<file path="config.mk">
export PLATFORM = ihp-sg13g2
export DESIGN_NAME = traffic_timing_core
export DESIGN_NICKNAME = d
export VERILOG_FILES = /design/src/rtl/traffic_timing_core_pkg.sv /design/src/rtl/traffic_timing_core_clk_tick_gen.sv /design/src/rtl/traffic_timing_core.sv
export SDC_FILE = /design/constraint.sdc
export NUM_CORES = 1
export LEC_CHECK = 0
export ABC_AREA = 1
export BUFFER_PORTS_ARGS = -buffer_cell sg13g2_buf_2
export CAP_MARGIN = 20
export CORE_ASPECT_RATIO = 1.2
export CORE_MARGIN = 20
export CORE_UTILIZATION = 61
export CTS_CLUSTER_SIZE = 4
export DETAILED_ROUTE_END_ITERATION = 7
export HOLD_SLACK_MARGIN = 0.02
export PLACE_DENSITY = 0.91
export SLEW_MARGIN = 5
export SYNTH_ARGS = -nofsm -noshare
export SYNTH_HDL_FRONTEND = slang
export SYNTH_HIERARCHICAL = 1
export SYNTH_SLANG_ARGS = --single-unit
</file>
<file path="constraint.sdc">
create_clock -name clk -period 2.6 [get_ports clk]
set_clock_uncertainty 0.15 [all_clocks]
set_input_delay 0.26 -clock clk [delete_from_list [all_inputs] [get_ports clk]]
set_output_delay 0.26 -clock clk [all_outputs]
set_load 0.01 [all_outputs]
</file>
<file path="src/rtl/traffic_timing_core_pkg.sv">
// Shared definitions for the traffic light timing core: light state codes,
// mode codes, tick divider default, default durations and the display limit.
package traffic_timing_core_pkg;

  // Light state codes; lane1 is the first letter of the name.
  typedef enum logic [2:0] {
    ST_RR = 3'd0,
    ST_GG = 3'd1,
    ST_YY = 3'd2,
    ST_RG = 3'd3,
    ST_RY = 3'd4,
    ST_GR = 3'd5,
    ST_YR = 3'd6
  } light_state_t;

  // One-hot operating modes; anything not one-hot behaves as manual.
  localparam logic [2:0] MODE_AUTO   = 3'b100;
  localparam logic [2:0] MODE_CONFIG = 3'b010;
  localparam logic [2:0] MODE_MANUAL = 3'b001;

  localparam int DIV_CYCLES       = 125_000_000;
  localparam int GREEN_DEFAULT_S  = 25;
  localparam int YELLOW_DEFAULT_S = 3;
  localparam int DISPLAY_MAX      = 99;
  localparam int TIME_W           = 7;

endpackage

</file>
<file path="src/rtl/traffic_timing_core_clk_tick_gen.sv">
// Free-running divider producing a one-clock tick every DIV cycles.
module clk_tick_gen #(
  parameter int DIV = 125_000_000
) (
  input  logic clk,
  input  logic reset,
  output logic tick
);

  localparam int CW = (DIV > 1) ? $clog2(DIV) : 1;
  localparam logic [CW-1:0] LAST = CW'(DIV - 1);

  logic [CW-1:0] count_reg;

  // Count 0..DIV-1 and wrap; the tick is the terminal count itself.
  always_ff @(posedge clk or posedge reset) begin
    if (reset) begin
      count_reg <= '0;
    end else if (count_reg == LAST) begin
      count_reg <= '0;
    end else begin
      count_reg <= count_reg + 1'b1;
    end
  end

  assign tick = (count_reg == LAST);

endmodule

</file>
<file path="src/rtl/traffic_timing_core.sv">
// Timing core of a two-lane traffic light: 1 Hz tick, automatic light cycle
// RG->RY->GR->YR, and a config editor for the green/yellow durations.
module traffic_timing_core
  import traffic_timing_core_pkg::*;
#(
  parameter int DIV            = DIV_CYCLES,
  parameter int GREEN_DEFAULT  = GREEN_DEFAULT_S,
  parameter int YELLOW_DEFAULT = YELLOW_DEFAULT_S
) (
  input  logic              clk,
  input  logic              reset,
  input  logic [2:0]        mode,
  input  logic              btn_light,
  input  logic              btn_inc,
  input  logic              btn_dec,
  input  logic              btn_confirm,
  output logic              tick,
  output logic [2:0]        state,
  output logic [TIME_W-1:0] time_lane1,
  output logic [TIME_W-1:0] time_lane2,
  output logic [TIME_W-1:0] green_time,
  output logic [TIME_W-1:0] yellow_time,
  output logic [TIME_W-1:0] red_time
);

  localparam logic [TIME_W-1:0] G_DEF = TIME_W'(GREEN_DEFAULT);
  localparam logic [TIME_W-1:0] Y_DEF = TIME_W'(YELLOW_DEFAULT);

  logic [2:0]        mode_prev_reg;
  logic [3:0]        btn_prev_reg;
  logic [3:0]        btn_now;
  logic [3:0]        btn_edge;
  logic              auto_active, cfg_active, enter_auto, enter_cfg;
  logic              light_edge, inc_edge, dec_edge, confirm_edge;

  light_state_t      state_reg, state_next;
  logic [TIME_W-1:0] cnt_reg, cnt_next;

  light_state_t      sel_reg, sel_next;
  logic [TIME_W-1:0] edit_g_reg, edit_g_next;
  logic [TIME_W-1:0] edit_y_reg, edit_y_next;
  logic [TIME_W-1:0] green_reg, green_next;
  logic [TIME_W-1:0] yellow_reg, yellow_next;
  logic [TIME_W:0]   edit_sum;

  clk_tick_gen #(.DIV(DIV)) u_tick (
    .clk   (clk),
    .reset (reset),
    .tick  (tick)
  );

  assign auto_active = (mode == MODE_AUTO);
  assign cfg_active  = (mode == MODE_CONFIG);
  assign enter_auto  = auto_active && (mode_prev_reg != MODE_AUTO);
  assign enter_cfg   = cfg_active && (mode_prev_reg != MODE_CONFIG);

  // Button edges only matter while editing, and not in the entry cycle,
  // where the editor is being (re)loaded from the committed values.
  assign btn_now      = {btn_confirm, btn_dec, btn_inc, btn_light};
  assign btn_edge     = btn_now & ~btn_prev_reg & {4{cfg_active && !enter_cfg}};
  assign light_edge   = btn_edge[0];
  assign inc_edge     = btn_edge[1];
  assign dec_edge     = btn_edge[2];
  assign confirm_edge = btn_edge[3];
  assign edit_sum     = {1'b0, edit_g_reg} + {1'b0, edit_y_reg};

  // Remember last mode and button levels for change/edge detection.
  always_ff @(posedge clk or posedge reset) begin
    if (reset) begin
      mode_prev_reg <= 3'b000;
      btn_prev_reg  <= 4'b0000;
    end else begin
      mode_prev_reg <= mode;
      btn_prev_reg  <= btn_now;
    end
  end

  // Auto FSM state register.
  always_ff @(posedge clk or posedge reset) begin
    if (reset) begin
      state_reg <= ST_RG;
      cnt_reg   <= G_DEF;
    end else begin
      state_reg <= state_next;
      cnt_reg   <= cnt_next;
    end
  end

  // Auto FSM next state: restart on entry, count down per tick, load next phase at 1.
  always_comb begin
    state_next = state_reg;
    cnt_next   = cnt_reg;
    if (enter_auto) begin
      state_next = ST_RG;
      cnt_next   = green_reg;
    end else if (auto_active && tick) begin
      if (cnt_reg > TIME_W'(1)) begin
        cnt_next = cnt_reg - 1'b1;
      end else begin
        case (state_reg)
          ST_RG:   begin state_next = ST_RY; cnt_next = yellow_reg; end
          ST_RY:   begin state_next = ST_GR; cnt_next = green_reg;  end
          ST_GR:   begin state_next = ST_YR; cnt_next = yellow_reg; end
          default: begin state_next = ST_RG; cnt_next = green_reg;  end
        endcase
      end
    end
  end

  // Config editor and committed durations.
  always_ff @(posedge clk or posedge reset) begin
    if (reset) begin
      sel_reg    <= ST_GG;
      edit_g_reg <= G_DEF;
      edit_y_reg <= Y_DEF;
      green_reg  <= G_DEF;
      yellow_reg <= Y_DEF;
    end else begin
      sel_reg    <= sel_next;
      edit_g_reg <= edit_g_next;
      edit_y_reg <= edit_y_next;
      green_reg  <= green_next;
      yellow_reg <= yellow_next;
    end
  end

  // Editor next values; confirm commits the pre-edit registers of this cycle.
  always_comb begin
    sel_next    = sel_reg;
    edit_g_next = edit_g_reg;
    edit_y_next = edit_y_reg;
    green_next  = green_reg;
    yellow_next = yellow_reg;
    if (enter_cfg) begin
      sel_next    = ST_GG;
      edit_g_next = green_reg;
      edit_y_next = yellow_reg;
    end else begin
      if (confirm_edge) begin
        green_next  = edit_g_reg;
        yellow_next = edit_y_reg;
      end
      if (light_edge) begin
        case (sel_reg)
          ST_GG:   sel_next = ST_YY;
          ST_YY:   sel_next = ST_RR;
          default: sel_next = ST_GG;
        endcase
      end
      if (inc_edge && !dec_edge && (edit_sum < (TIME_W + 1)'(DISPLAY_MAX))) begin
        if (sel_reg == ST_GG) edit_g_next = edit_g_reg + 1'b1;
        if (sel_reg == ST_YY) edit_y_next = edit_y_reg + 1'b1;
      end
      if (dec_edge && !inc_edge) begin
        if (sel_reg == ST_GG && edit_g_reg > TIME_W'(1)) edit_g_next = edit_g_reg - 1'b1;
        if (sel_reg == ST_YY && edit_y_reg > TIME_W'(1)) edit_y_next = edit_y_reg - 1'b1;
      end
    end
  end

  // Output mux: config view while editing, auto view in every other mode.
  always_comb begin
    state      = state_reg;
    time_lane1 = cnt_reg;
    time_lane2 = cnt_reg;
    if (cfg_active) begin
      state = sel_reg;
      case (sel_reg)
        ST_GG:   begin time_lane1 = edit_g_reg; time_lane2 = edit_g_reg; end
        ST_YY:   begin time_lane1 = edit_y_reg; time_lane2 = edit_y_reg; end
        default: begin
          time_lane1 = edit_sum[TIME_W-1:0];
          time_lane2 = edit_sum[TIME_W-1:0];
        end
      endcase
    end else begin
      if (state_reg == ST_RG) time_lane1 = cnt_reg + yellow_reg;
      if (state_reg == ST_GR) time_lane2 = cnt_reg + yellow_reg;
    end
  end

  assign green_time  = green_reg;
  assign yellow_time = yellow_reg;
  assign red_time    = green_reg + yellow_reg;

endmodule

</file>
==> results by group, run 1 <==
Synthesis
  • Synth top cells by count: nand2_1, o21ai_1, inv_1, dfrbpq_1, nor2_1
  • Yosys Warn Count: 4
  • Net Count, Synth: around 700
  • Post-synthesis cell type count: 34
  • Mapped cell area: around 0.009 sq mm
  • Area contributors post-synth: dfrbpq_1, nand2_1, o21ai_1
  • #FFs+latches synth: 74
  • Main combinational cell family by area after synthesis: simple AND/OR/NAND/NOR gates
  • Post-synth top area share: between 40 and 50%
  • Seq/Total Area, Yosys: 40.2%
  • Mux cell area share after synthesis: 0%
  • Synth Flop Type: dfrbpq_1
  • Compound-gate portion of the synthesized area: 16.4%
  • Avg Cell Area, Syn: 13.4 sq um
  • Most common cell in the netlist: nand2_1
  • Post-synthesis xor/xnor area fraction: just over 7%
  • Simple-gate portion of the synthesized area: between 20 and 30%
  • Gate Count Post-Synth: 675
  • Synth area leader: dfrbpq_1

Cells and area
  • Layout Cells excl Fill: ~760
  • Area of the multi-input gates: 0.00458 sq mm
  • Filler cells: roughly 670
  • Nets: around 760
  • Share of cells above drive strength 1: approximately 14%
  • FF+latch area: 0.00363 sq mm
  • Design area: ~0.0099 sq mm
  • Largest register FFs: 27
  • Antenna diode count: 0
  • P&R area growth vs syn: 10.0%

Global routing
  • Gr usage total: 9.74%
  • Number of global-route vias before repair: 4501
  • First-pass GRT wire length: around 30000 um
  • Initial antenna violation count: 0
  • Total congestion overflow: 0
  • Largest net degree at the start of global routing: 17

STA
  • Worst slew pin tran: approximately 460 ps
  • Final setup fails: 0
  • Slew margin rel.: roughly four fifths
  • Hold WS: approximately 130 ps
  • Fin crit share: roughly 92%
  • F_max: around 420 MHz
  • Final min period: roughly 2400 ps
  • Fin. max-slew vios: 0
  • RSZ-0062 raised after global routing: false
  • TNS Setup: 0 ps
  • Fin. Hold Viols: 0
  • Max-fanout violation count: 1

CTS
  • Clock Tree Buf Depth: 2
  • Num CTS Buffers: 17
  • Clock Sink Count: 74
  • Setup bufs post-CTS: 0
  • Root Buffer: buf_4
  • Clock Latency Late Sink: ~340 ps
  • CTS tree: done
  • # H-tree levels: 4
  • Clock slew at reported path FFs: around 30 ps

Power
  • Total Power: 3.20 mW
  • Maximum VDD drop: 3860 uV
  • Leakage: 328 nW
  • Pwr Density: 322 mW/mm^2

Floorplan
  • Core Rows: 34
  • Die area: between 0.02 and 0.03 sq mm
  • Initial Utilization: around 63%
  • Chip height: 173 um
  • Ports: 48
  • Die width: 151 um
  • Core footprint: 0.0143 sq mm
  • N_taps: 0

Critical path
  • Critical path class: register to output port
  • Worst R2R Start: u_tick/count_reg[5]
  • Critical path arrival: between 1500 and 2000 ps
  • CP max stage delay: approximately 240 ps
  • FF-to-FF End: u_tick/count_reg[25]
  • Worst endpoint required time: 2190 ps
  • Worst setup path endpoint: time_lane2[6]
  • R2r setup slk: 270 ps
  • Crit path from: yellow_time[0]
  • Startpoint types: register
  • CP max FO: 6
  • Crit path capture type: output port
  • Worst reg2reg path depth: 11
  • Worst path slowest cell: dfrbpq_1
  • Critical Path, Cell by Cell: nor2_1, nor2b_1, a21oi_1, nand2_1, nand2_1, o21ai_1, nand2_1, o21ai_1, nand2_1, o21ai_1, xnor2_1, nand2_1, o21ai_1, o21ai_1, buf_2

Drt
  • Via density: 6.59
  • Antenna Nets Post-Route: 0
  • Drt total wl: about 19000 um
  • DR WL/cell: roughly 25 um
  • 1st-iter DRT viols: 422
  • Vias: around 5000
  • First drt pass iteration count: 4
  • DRC: 0

Placement
  • IO buf count: 47
  • Final GP Congestion: about 0.47
  • Area after DPL: ~0.0094 sq mm
  • Dpl cells: 728
  • HPWL Detailed: 14100 um

Job
  • Max-Cap Viols: 0

Worst hold path
  • Hold Path Class: register to register

Status
  • Status: complete, but fails checks
  • Failing checks: max-fanout violations
-- power breakdown --
group / total, mW / switching (mW) / internal (mW)
Sequential: 1.71 / 0.0779 / 1.63
Clock: 0.793 / 0.322 / 0.471
Combinational: 0.696 / 0.421 / 0.275
-- metrics by stage --
stage               setup slack [ps]  util (%)
global placement                 555      65.8
floorplan                        555         -
finish                           206      69.7
detailed placement               386      65.8
CTS                              204      69.7
global route                   0.307      69.7
-- layer usage --
metal / vias up / GRT usage (%) / wire length (um)
Metal1: 2429 / - / -
Metal2: 2299 / 26.2 / 9820
Metal3: 272 / 13.7 / 7340
Metal4: 2 / 0.152 / 1550
Metal5: - / 0 / 4
-- cells in the final DEF, fill, tap and decap left out, types with 3 or more instances in the layout --
master	synthesis	final
nand2_2	19	19
nor2_2	4	4
dfrbpq_1	74	74
nor4_1	5	5
a21oi_1	45	45
o21ai_1	85	85
xor2_1	17	17
nor2b_1	10	10
nor3_2	7	7
nand4_1	10	10
inv_1	82	88
a221oi_1	4	4
nand3b_1	6	6
nand3_1	16	16
nand2b_1	7	7
buf_2	3	48
nor2b_2	3	3
nor2_1	60	60
a22oi_1	14	14
nand2_1	112	112
dlygate4sd3_1	0	8
a21o_1	6	6
xnor2_1	28	28
buf_8	4	16
and2_1	5	5
inv_2	3	3
buf_1	18	33
nor3_1	20	20
-- cell families after synthesis --
| logic type | Yosys count |
|---|---|
| AO/OA/AOI/OAI | 155 |
| flip-flops | 74 |
| AND/OR/NAND/NOR | 286 |
| buffers and inverters | 115 |
| XOR/XNOR | 45 |
-- how the worst min path moves through the flow --
stage	end	cells past startpoint	from
2_1_floorplan	u_tick/count_reg[1]	1	u_tick/count_reg[1]
3_3_place_gp	u_tick/count_reg[0]	1	u_tick/count_reg[0]
3_5_place_dp	u_tick/count_reg[1]	1	u_tick/count_reg[1]
4_1_cts	u_tick/count_reg[1]	1	u_tick/count_reg[1]
5_1_grt	u_tick/count_reg[1]	1	u_tick/count_reg[1]
6_report	u_tick/count_reg[1]	1	u_tick/count_reg[1]
-- critical path: cells and delay by family (launching register included) --
kind / cells / cell delay, ps
simple gates: 7 / 640
compound gates: 6 / 490
flops: 1 / 240
xor+xnor: 1 / 170
buf+inv: 1 / 100
-- area by class of cell --
type	count	share of cell area (%)
clock buffer	17	3.95
clock inverter	6	0.329
inverter	87	5.01
multi-input combinational	486	46.1
sequential	74	36.5
timing repair buffer	89	8.11
-- timing repair --
action | in CTS | in global routing
hold buffers | 8 | 0
resized for setup | 0 | 0
hold endpoints to repair | 9 | 0
No activity file was read; power rests on OpenSTA's default activity.
==> run 2: changes to the inputs <==
Settings changed: CORE_UTILIZATION 61 to 55, PLACE_DENSITY 0.91 to 0.87.
Clock period 2.6 ns to 2 ns, I/O delays scaled along.
==> results by group, run 2 (synthesis gave the netlist of run 1 again) <==
Critical path
  • Worst endpoint required time: roughly 1700 ps
  • CP max stage delay: about 200 ps
  • Most frequent CP cell: o21ai_1
  • R2r setup slk: -30 ps
  • Critical Path, Cell by Cell: xor2_1, nor2b_2, a21oi_2, nand2_2, nand2_2, o21ai_1, nand2_1, o21ai_1, nand2_1, o21ai_1, xnor2_1, nand2_1, o21ai_1, o21ai_1, buf_2
  • Crit path capture type: output port
  • Critical path arrival: 1810 ps
  • Worst path slowest cell: dfrbpq_2
  • Critical path class: register to output port
  • CP max FO: 2
  • Startpoint types: register
  • Family with the most delay on the worst path: compound AO/OA/AOI/OAI gates
  • Crit path buffers/inverters: 1

Floorplan
  • Ports: 48
  • Die width: 157 um
  • Initial Utilization: around 57%
  • N_taps: 0
  • Core Rows: 36
  • Core footprint: roughly 0.016 sq mm
  • Chip height: between 150 and 200 um
  • Die area: roughly 0.028 sq mm

Power
  • Leakage: around 410 nW
  • Cell Int Power: approximately 3.2 mW
  • Maximum VDD drop: around 8900 uV
  • Pwr Density: between 400 and 500 mW/mm^2
  • Combinational power share: between 20% and 30%
  • Net Sw Frac: between 20% and 30%
  • Net switching power: 1.14 mW
  • Register share of total power: between 50% and 60%
  • Clock power share: approximately a quarter

Cells and area
  • Layout Cells excl Fill: between 800 and 900
  • Most frequent cells in the layout: nand2_1, buf_1, inv_1, o21ai_1, dfrbpq_1
  • P&R area growth vs syn: 16.9%
  • Share of cells above drive strength 1: a little under a fifth
  • Antenna diode count: 0
  • Largest register FFs: 27
  • Nets: roughly 830
  • Commonest non-fill, non-tap cell in the layout: nand2_1

Placement
  • IO buf count: 47
  • Final GP Congestion: between 0.4 and 0.5
  • Dpl cells: 753
  • HPWL Detailed: ~15000 um

STA
  • Slew margin rel.: a little under nine tenths
  • Fin crit share: 108%
  • Fin. Hold Viols: 0
  • Final min period: ~2200 ps
  • F_max: between 400 and 500 MHz
  • RSZ-0062 raised after global routing: true
  • Fin. max-slew vios: 0
  • Final worst slack: -162 ps
  • Max-fanout violation count: 1
  • Final setup fails: 9
  • Hold WS: between 60 and 70 ps
  • Worst slew pin tran: 358 ps

Drt
  • Antenna Nets Post-Route: 0
  • Drt total wl: a little over 20000 um
  • First drt pass iteration count: 5
  • Via density: between 6 and 7
  • DR WL/cell: 24.9 um
  • 1st-iter DRT viols: 367
  • Vias: between 5000 and 6000
  • DRC: 0

Status
  • Failing checks: max-fanout violations, negative setup slack
  • Status: complete, but fails checks

Global routing
  • First-pass GRT wire length: 30900 um
  • Gr usage total: a little under a tenth
  • Number of global-route vias before repair: 4837
  • Initial antenna violation count: 0
  • Largest net degree at the start of global routing: 17
  • Total congestion overflow: 0

CTS
  • Root Buffer: buf_4
  • Clock Tree Buf Depth: 2
  • # H-tree levels: 4
  • Clock Latency Late Sink: between 300 and 400 ps
  • CTS tree: done
  • Clock Sink Count: 74
  • Clock slew at reported path FFs: 40 ps
  • Num CTS Buffers: 17

Job
  • Max-Cap Viols: 0

Worst hold path
  • Hold Path Class: input pin to async pin
-- run 2: cell types whose count changed in the layout (fill, tap and decap cells not counted), sizes merged --
cell,delta
buf,+66
dlygate4sd3,-1
-- run 2: metrics by stage --
| step | instance area [sq um] | setup WS (ps) | util, % | TNS [ps] | power (mW) |
|---|---|---|---|---|---|
| 6_report | 10600 | -162 | 66.5 | -568 | 4.29 |
| 5_1_grt | 10600 | -320 | 66.5 | -2630 | 4.46 |
| 4_1_cts | 10300 | -164 | 65.0 | -463 | 4.24 |
| 3_5_place_dp | 9570 | 3.50 | 60.3 | 0 | 3.16 |
| 3_3_place_gp | 9570 | 124 | 60.3 | 0 | 3.12 |
| 2_1_floorplan | 9040 | 102 | - | 0 | 2.85 |
-- run 2: power groups by stage --
stage                     sequential (mW)  combinational [mW]  clock [mW]
final                                2.21                1.05        1.04
after global routing                 2.22                1.14        1.11
after CTS                            2.20                1.00        1.04
after detailed placement             2.22               0.941           0
after global placement               2.21               0.907           0
after floorplan                      2.19               0.665           0
-- run 2: area by class of cell --
| class | instances | area (sq um) |
|---|---|---|
| fill | 740 | 5320 |
| multi-input combinational | 486 | 4680 |
| sequential | 74 | 3650 |
| timing repair buffer | 154 | 1300 |
| inverter | 87 | 501 |
| clock buffer | 17 | 392 |
| clock inverter | 6 | 32.7 |
-- run 2: worst paths after layout --
path | startpoint | endpoint | depth (start not counted)
max | yellow_time[1] | time_lane2[6] | 15
max in group asynchronous | reset | sel_reg[1] | 5
max reg2reg | edit_g_reg[1] | edit_g_reg[4] | 19
min reg2reg | u_tick/count_reg[10] | u_tick/count_reg[10] | 1
min in group clk | u_tick/count_reg[10] | u_tick/count_reg[10] | 1
min | reset | u_tick/count_reg[25] | 2
-- run 2: routing by layer --
layer | up-vias | wire, um | global-route usage, % | part of all wire [%]
Metal1 | 2563 | - | - | -
Metal2 | 2348 | 10700 | 25.5 | 52
Metal3 | 357 | 7420 | 12.6 | 36
Metal4 | 2 | 2380 | 1.02 | 12
Metal5 | - | 4 | 0 | 0.020
-- run 2: timing repair --
action                     CTS  global route
setup endpoints to repair    9            30
pin swaps                    7            25
hold buffers                 7             0
hold endpoints to repair    10             0
resized for setup           17            24
setup buffers               20            27
==> run 3: changes to the inputs <==
Settings changed: CORE_MARGIN 20 to default.
==> results by group, run 3 (synthesis gave the netlist of run 1 again) <==
Status
  • Status: complete, but fails checks
  • Failing checks: max-fanout violations, negative setup slack

Floorplan
  • Initial Utilization: a little under three fifths
  • Chip height: around 180 um
  • Core Rows: 36
  • Die area: 0.0266 sq mm
  • N_taps: 0
  • Ports: 48
  • Core footprint: ~0.016 sq mm
  • Die width: between 150 and 200 um

Drt
  • 1st-iter DRT viols: 474
  • DR WL/cell: 24.1 um
  • Drt total wl: roughly 20000 um
  • Antenna Nets Post-Route: 0
  • First drt pass iteration count: 5
  • Vias: between 5000 and 6000
  • Via density: approximately 6.5
  • DRC: 0

CTS
  • Clock Latency Late Sink: between 300 and 400 ps
  • Clock slew at reported path FFs: 30 ps
  • # H-tree levels: 4
  • Num CTS Buffers: 17
  • Root Buffer: buf_4
  • Clock Sink Count: 74
  • Clock Tree Buf Depth: 2
  • CTS tree: done

Placement
  • Final GP Congestion: about 0.48
  • Dpl cells: about 750
  • HPWL Detailed: approximately 15000 um
  • IO buf count: 47
  • Worst slack, placed: -37.2 ps

Critical path
  • Crit path capture type: output port
  • Worst endpoint required time: between 1500 and 2000 ps
  • Critical path arrival: 1780 ps
  • Startpoint types: register
  • CP max FO: 5
  • Worst reg2reg path depth: 21
  • Critical path class: register to output port

Cells and area
  • Nets: 840
  • Commonest non-fill, non-tap cell in the layout: nand2_1
  • P&R area growth vs syn: 18.0%
  • Largest register FFs: 27
  • Filler cells: roughly 760
  • Layout Cells excl Fill: roughly 840
  • Share of cells above drive strength 1: between 10% and 20%
  • Layout Utilization: between 60% and 70%
  • Antenna diode count: 0
  • Most frequent cells in the layout: nand2_1, buf_1, inv_1, o21ai_1, dfrbpq_1

STA
  • TNS Setup: -423 ps
  • Fin crit share: 107%
  • Max-fanout violation count: 1
  • Final setup fails: 7
  • Fin. max-slew vios: 0
  • Final min period: 2130 ps
  • F_max: approximately 470 MHz
  • RSZ-0062 raised after global routing: true
  • Worst slew pin tran: approximately 440 ps
  • Final worst slack: -133 ps
  • Fin. Hold Viols: 0
  • Slew margin rel.: approximately 83%

Global routing
  • Largest net degree at the start of global routing: 17
  • Total congestion overflow: 0
  • Gr usage total: between 10% and 20%
  • Initial antenna violation count: 0
  • Number of global-route vias before repair: 4827
  • First-pass GRT wire length: approximately 31000 um

Power
  • Maximum VDD drop: approximately 8100 uV
  • Total Power: between 4 and 5 mW
  • Leakage: ~400 nW
  • Clock power share: around a quarter
  • Net switching power: around 1.1 mW
  • Combinational power share: between 20% and 30%
  • Pwr Density: roughly 400 mW/mm^2
  • Net Sw Frac: between 20% and 30%
  • Cell Int Power: between 3 and 4 mW
  • Register share of total power: between 50% and 60%

Job
  • Max-Cap Viols: 0

Worst hold path
  • Hold Path Class: register to register
  • Cells on Worst Hold Path: 1
==> run 3: power by group through the flow <==
| stage | logic, mW | clock network (mW) | registers (mW) |
|---|---|---|---|
| floorplan | 0.665 | 0 | 2.19 |
| global placement | 0.906 | 0 | 2.22 |
| detailed placement | 0.935 | 0 | 2.22 |
| CTS | 0.991 | 1.03 | 2.20 |
| global route | 1.15 | 1.08 | 2.22 |
| finish | 1.05 | 1.02 | 2.21 |
==> run 3: worst max-delay path, cell delays in order (launching register included) <==
cell      delay, ps
dfrbpq_2        200
xor2_1          120
nor2b_1          80
a21oi_2          50
nand2_2          40
nand2_2          50
o21ai_1         110
nand2_1          80
o21ai_1          60
nand2_1          80
o21ai_1          60
xnor2_1         170
nand2_1         100
o21ai_1          50
o21ai_1          90
buf_2           100
==> run 3: layer usage <==
layer / global-route usage, % / wire length, um / share of wire (%) / vias up
Metal2: 28.7 / 10400 / 52 / 2428
Metal5: 0 / 7 / 0.035 / -
Metal1: - / - / - / 2582
Metal4: 0.378 / 2360 / 12 / 2
Metal3: 13.0 / 7340 / 36 / 383
==> run 3: worst paths after layout <==
| kind | from | end | slack [ps] |
|---|---|---|---|
| worst min register to register | u_tick/count_reg[1] | u_tick/count_reg[1] | 130 |
| max in group asynchronous | reset | green_time[2] | 720 |
| worst max register to register | edit_g_reg[1] | edit_y_reg[5] | -20 |
| worst min-delay path | u_tick/count_reg[1] | u_tick/count_reg[1] | 130 |
| min in group asynchronous | reset | u_tick/count_reg[25] | 380 |
| worst max-delay path | yellow_time[1] | time_lane1[6] | -130 |
==> run 3: through the flow <==
stage	hold WS [ps]	instance area [sq um]
2_1_floorplan	82.2	9040
3_5_place_dp	125	9590
6_report	129	10700
5_1_grt	141	10700
4_1_cts	134	10300
3_3_place_gp	119	9590
==> run 3: cell type report <==
type,instances,area (sq um),area share (%)
inverters,87,506,4.75
flip-flops and latches,74,3640,34.2
clock buffers,17,392,3.68
multi-input cells,486,4660,43.8
repair buffers,165,1420,13.3
clock inverters,6,32.7,0.307
==> run 3: what timing repair did <==
item,4_1_cts,5_1_grt
pin swaps,8,28
endpoints found under the setup margin,11,27
endpoints found under the hold margin,11,0
hold buffers,8,0
resized for setup,19,20
setup buffers,12,39
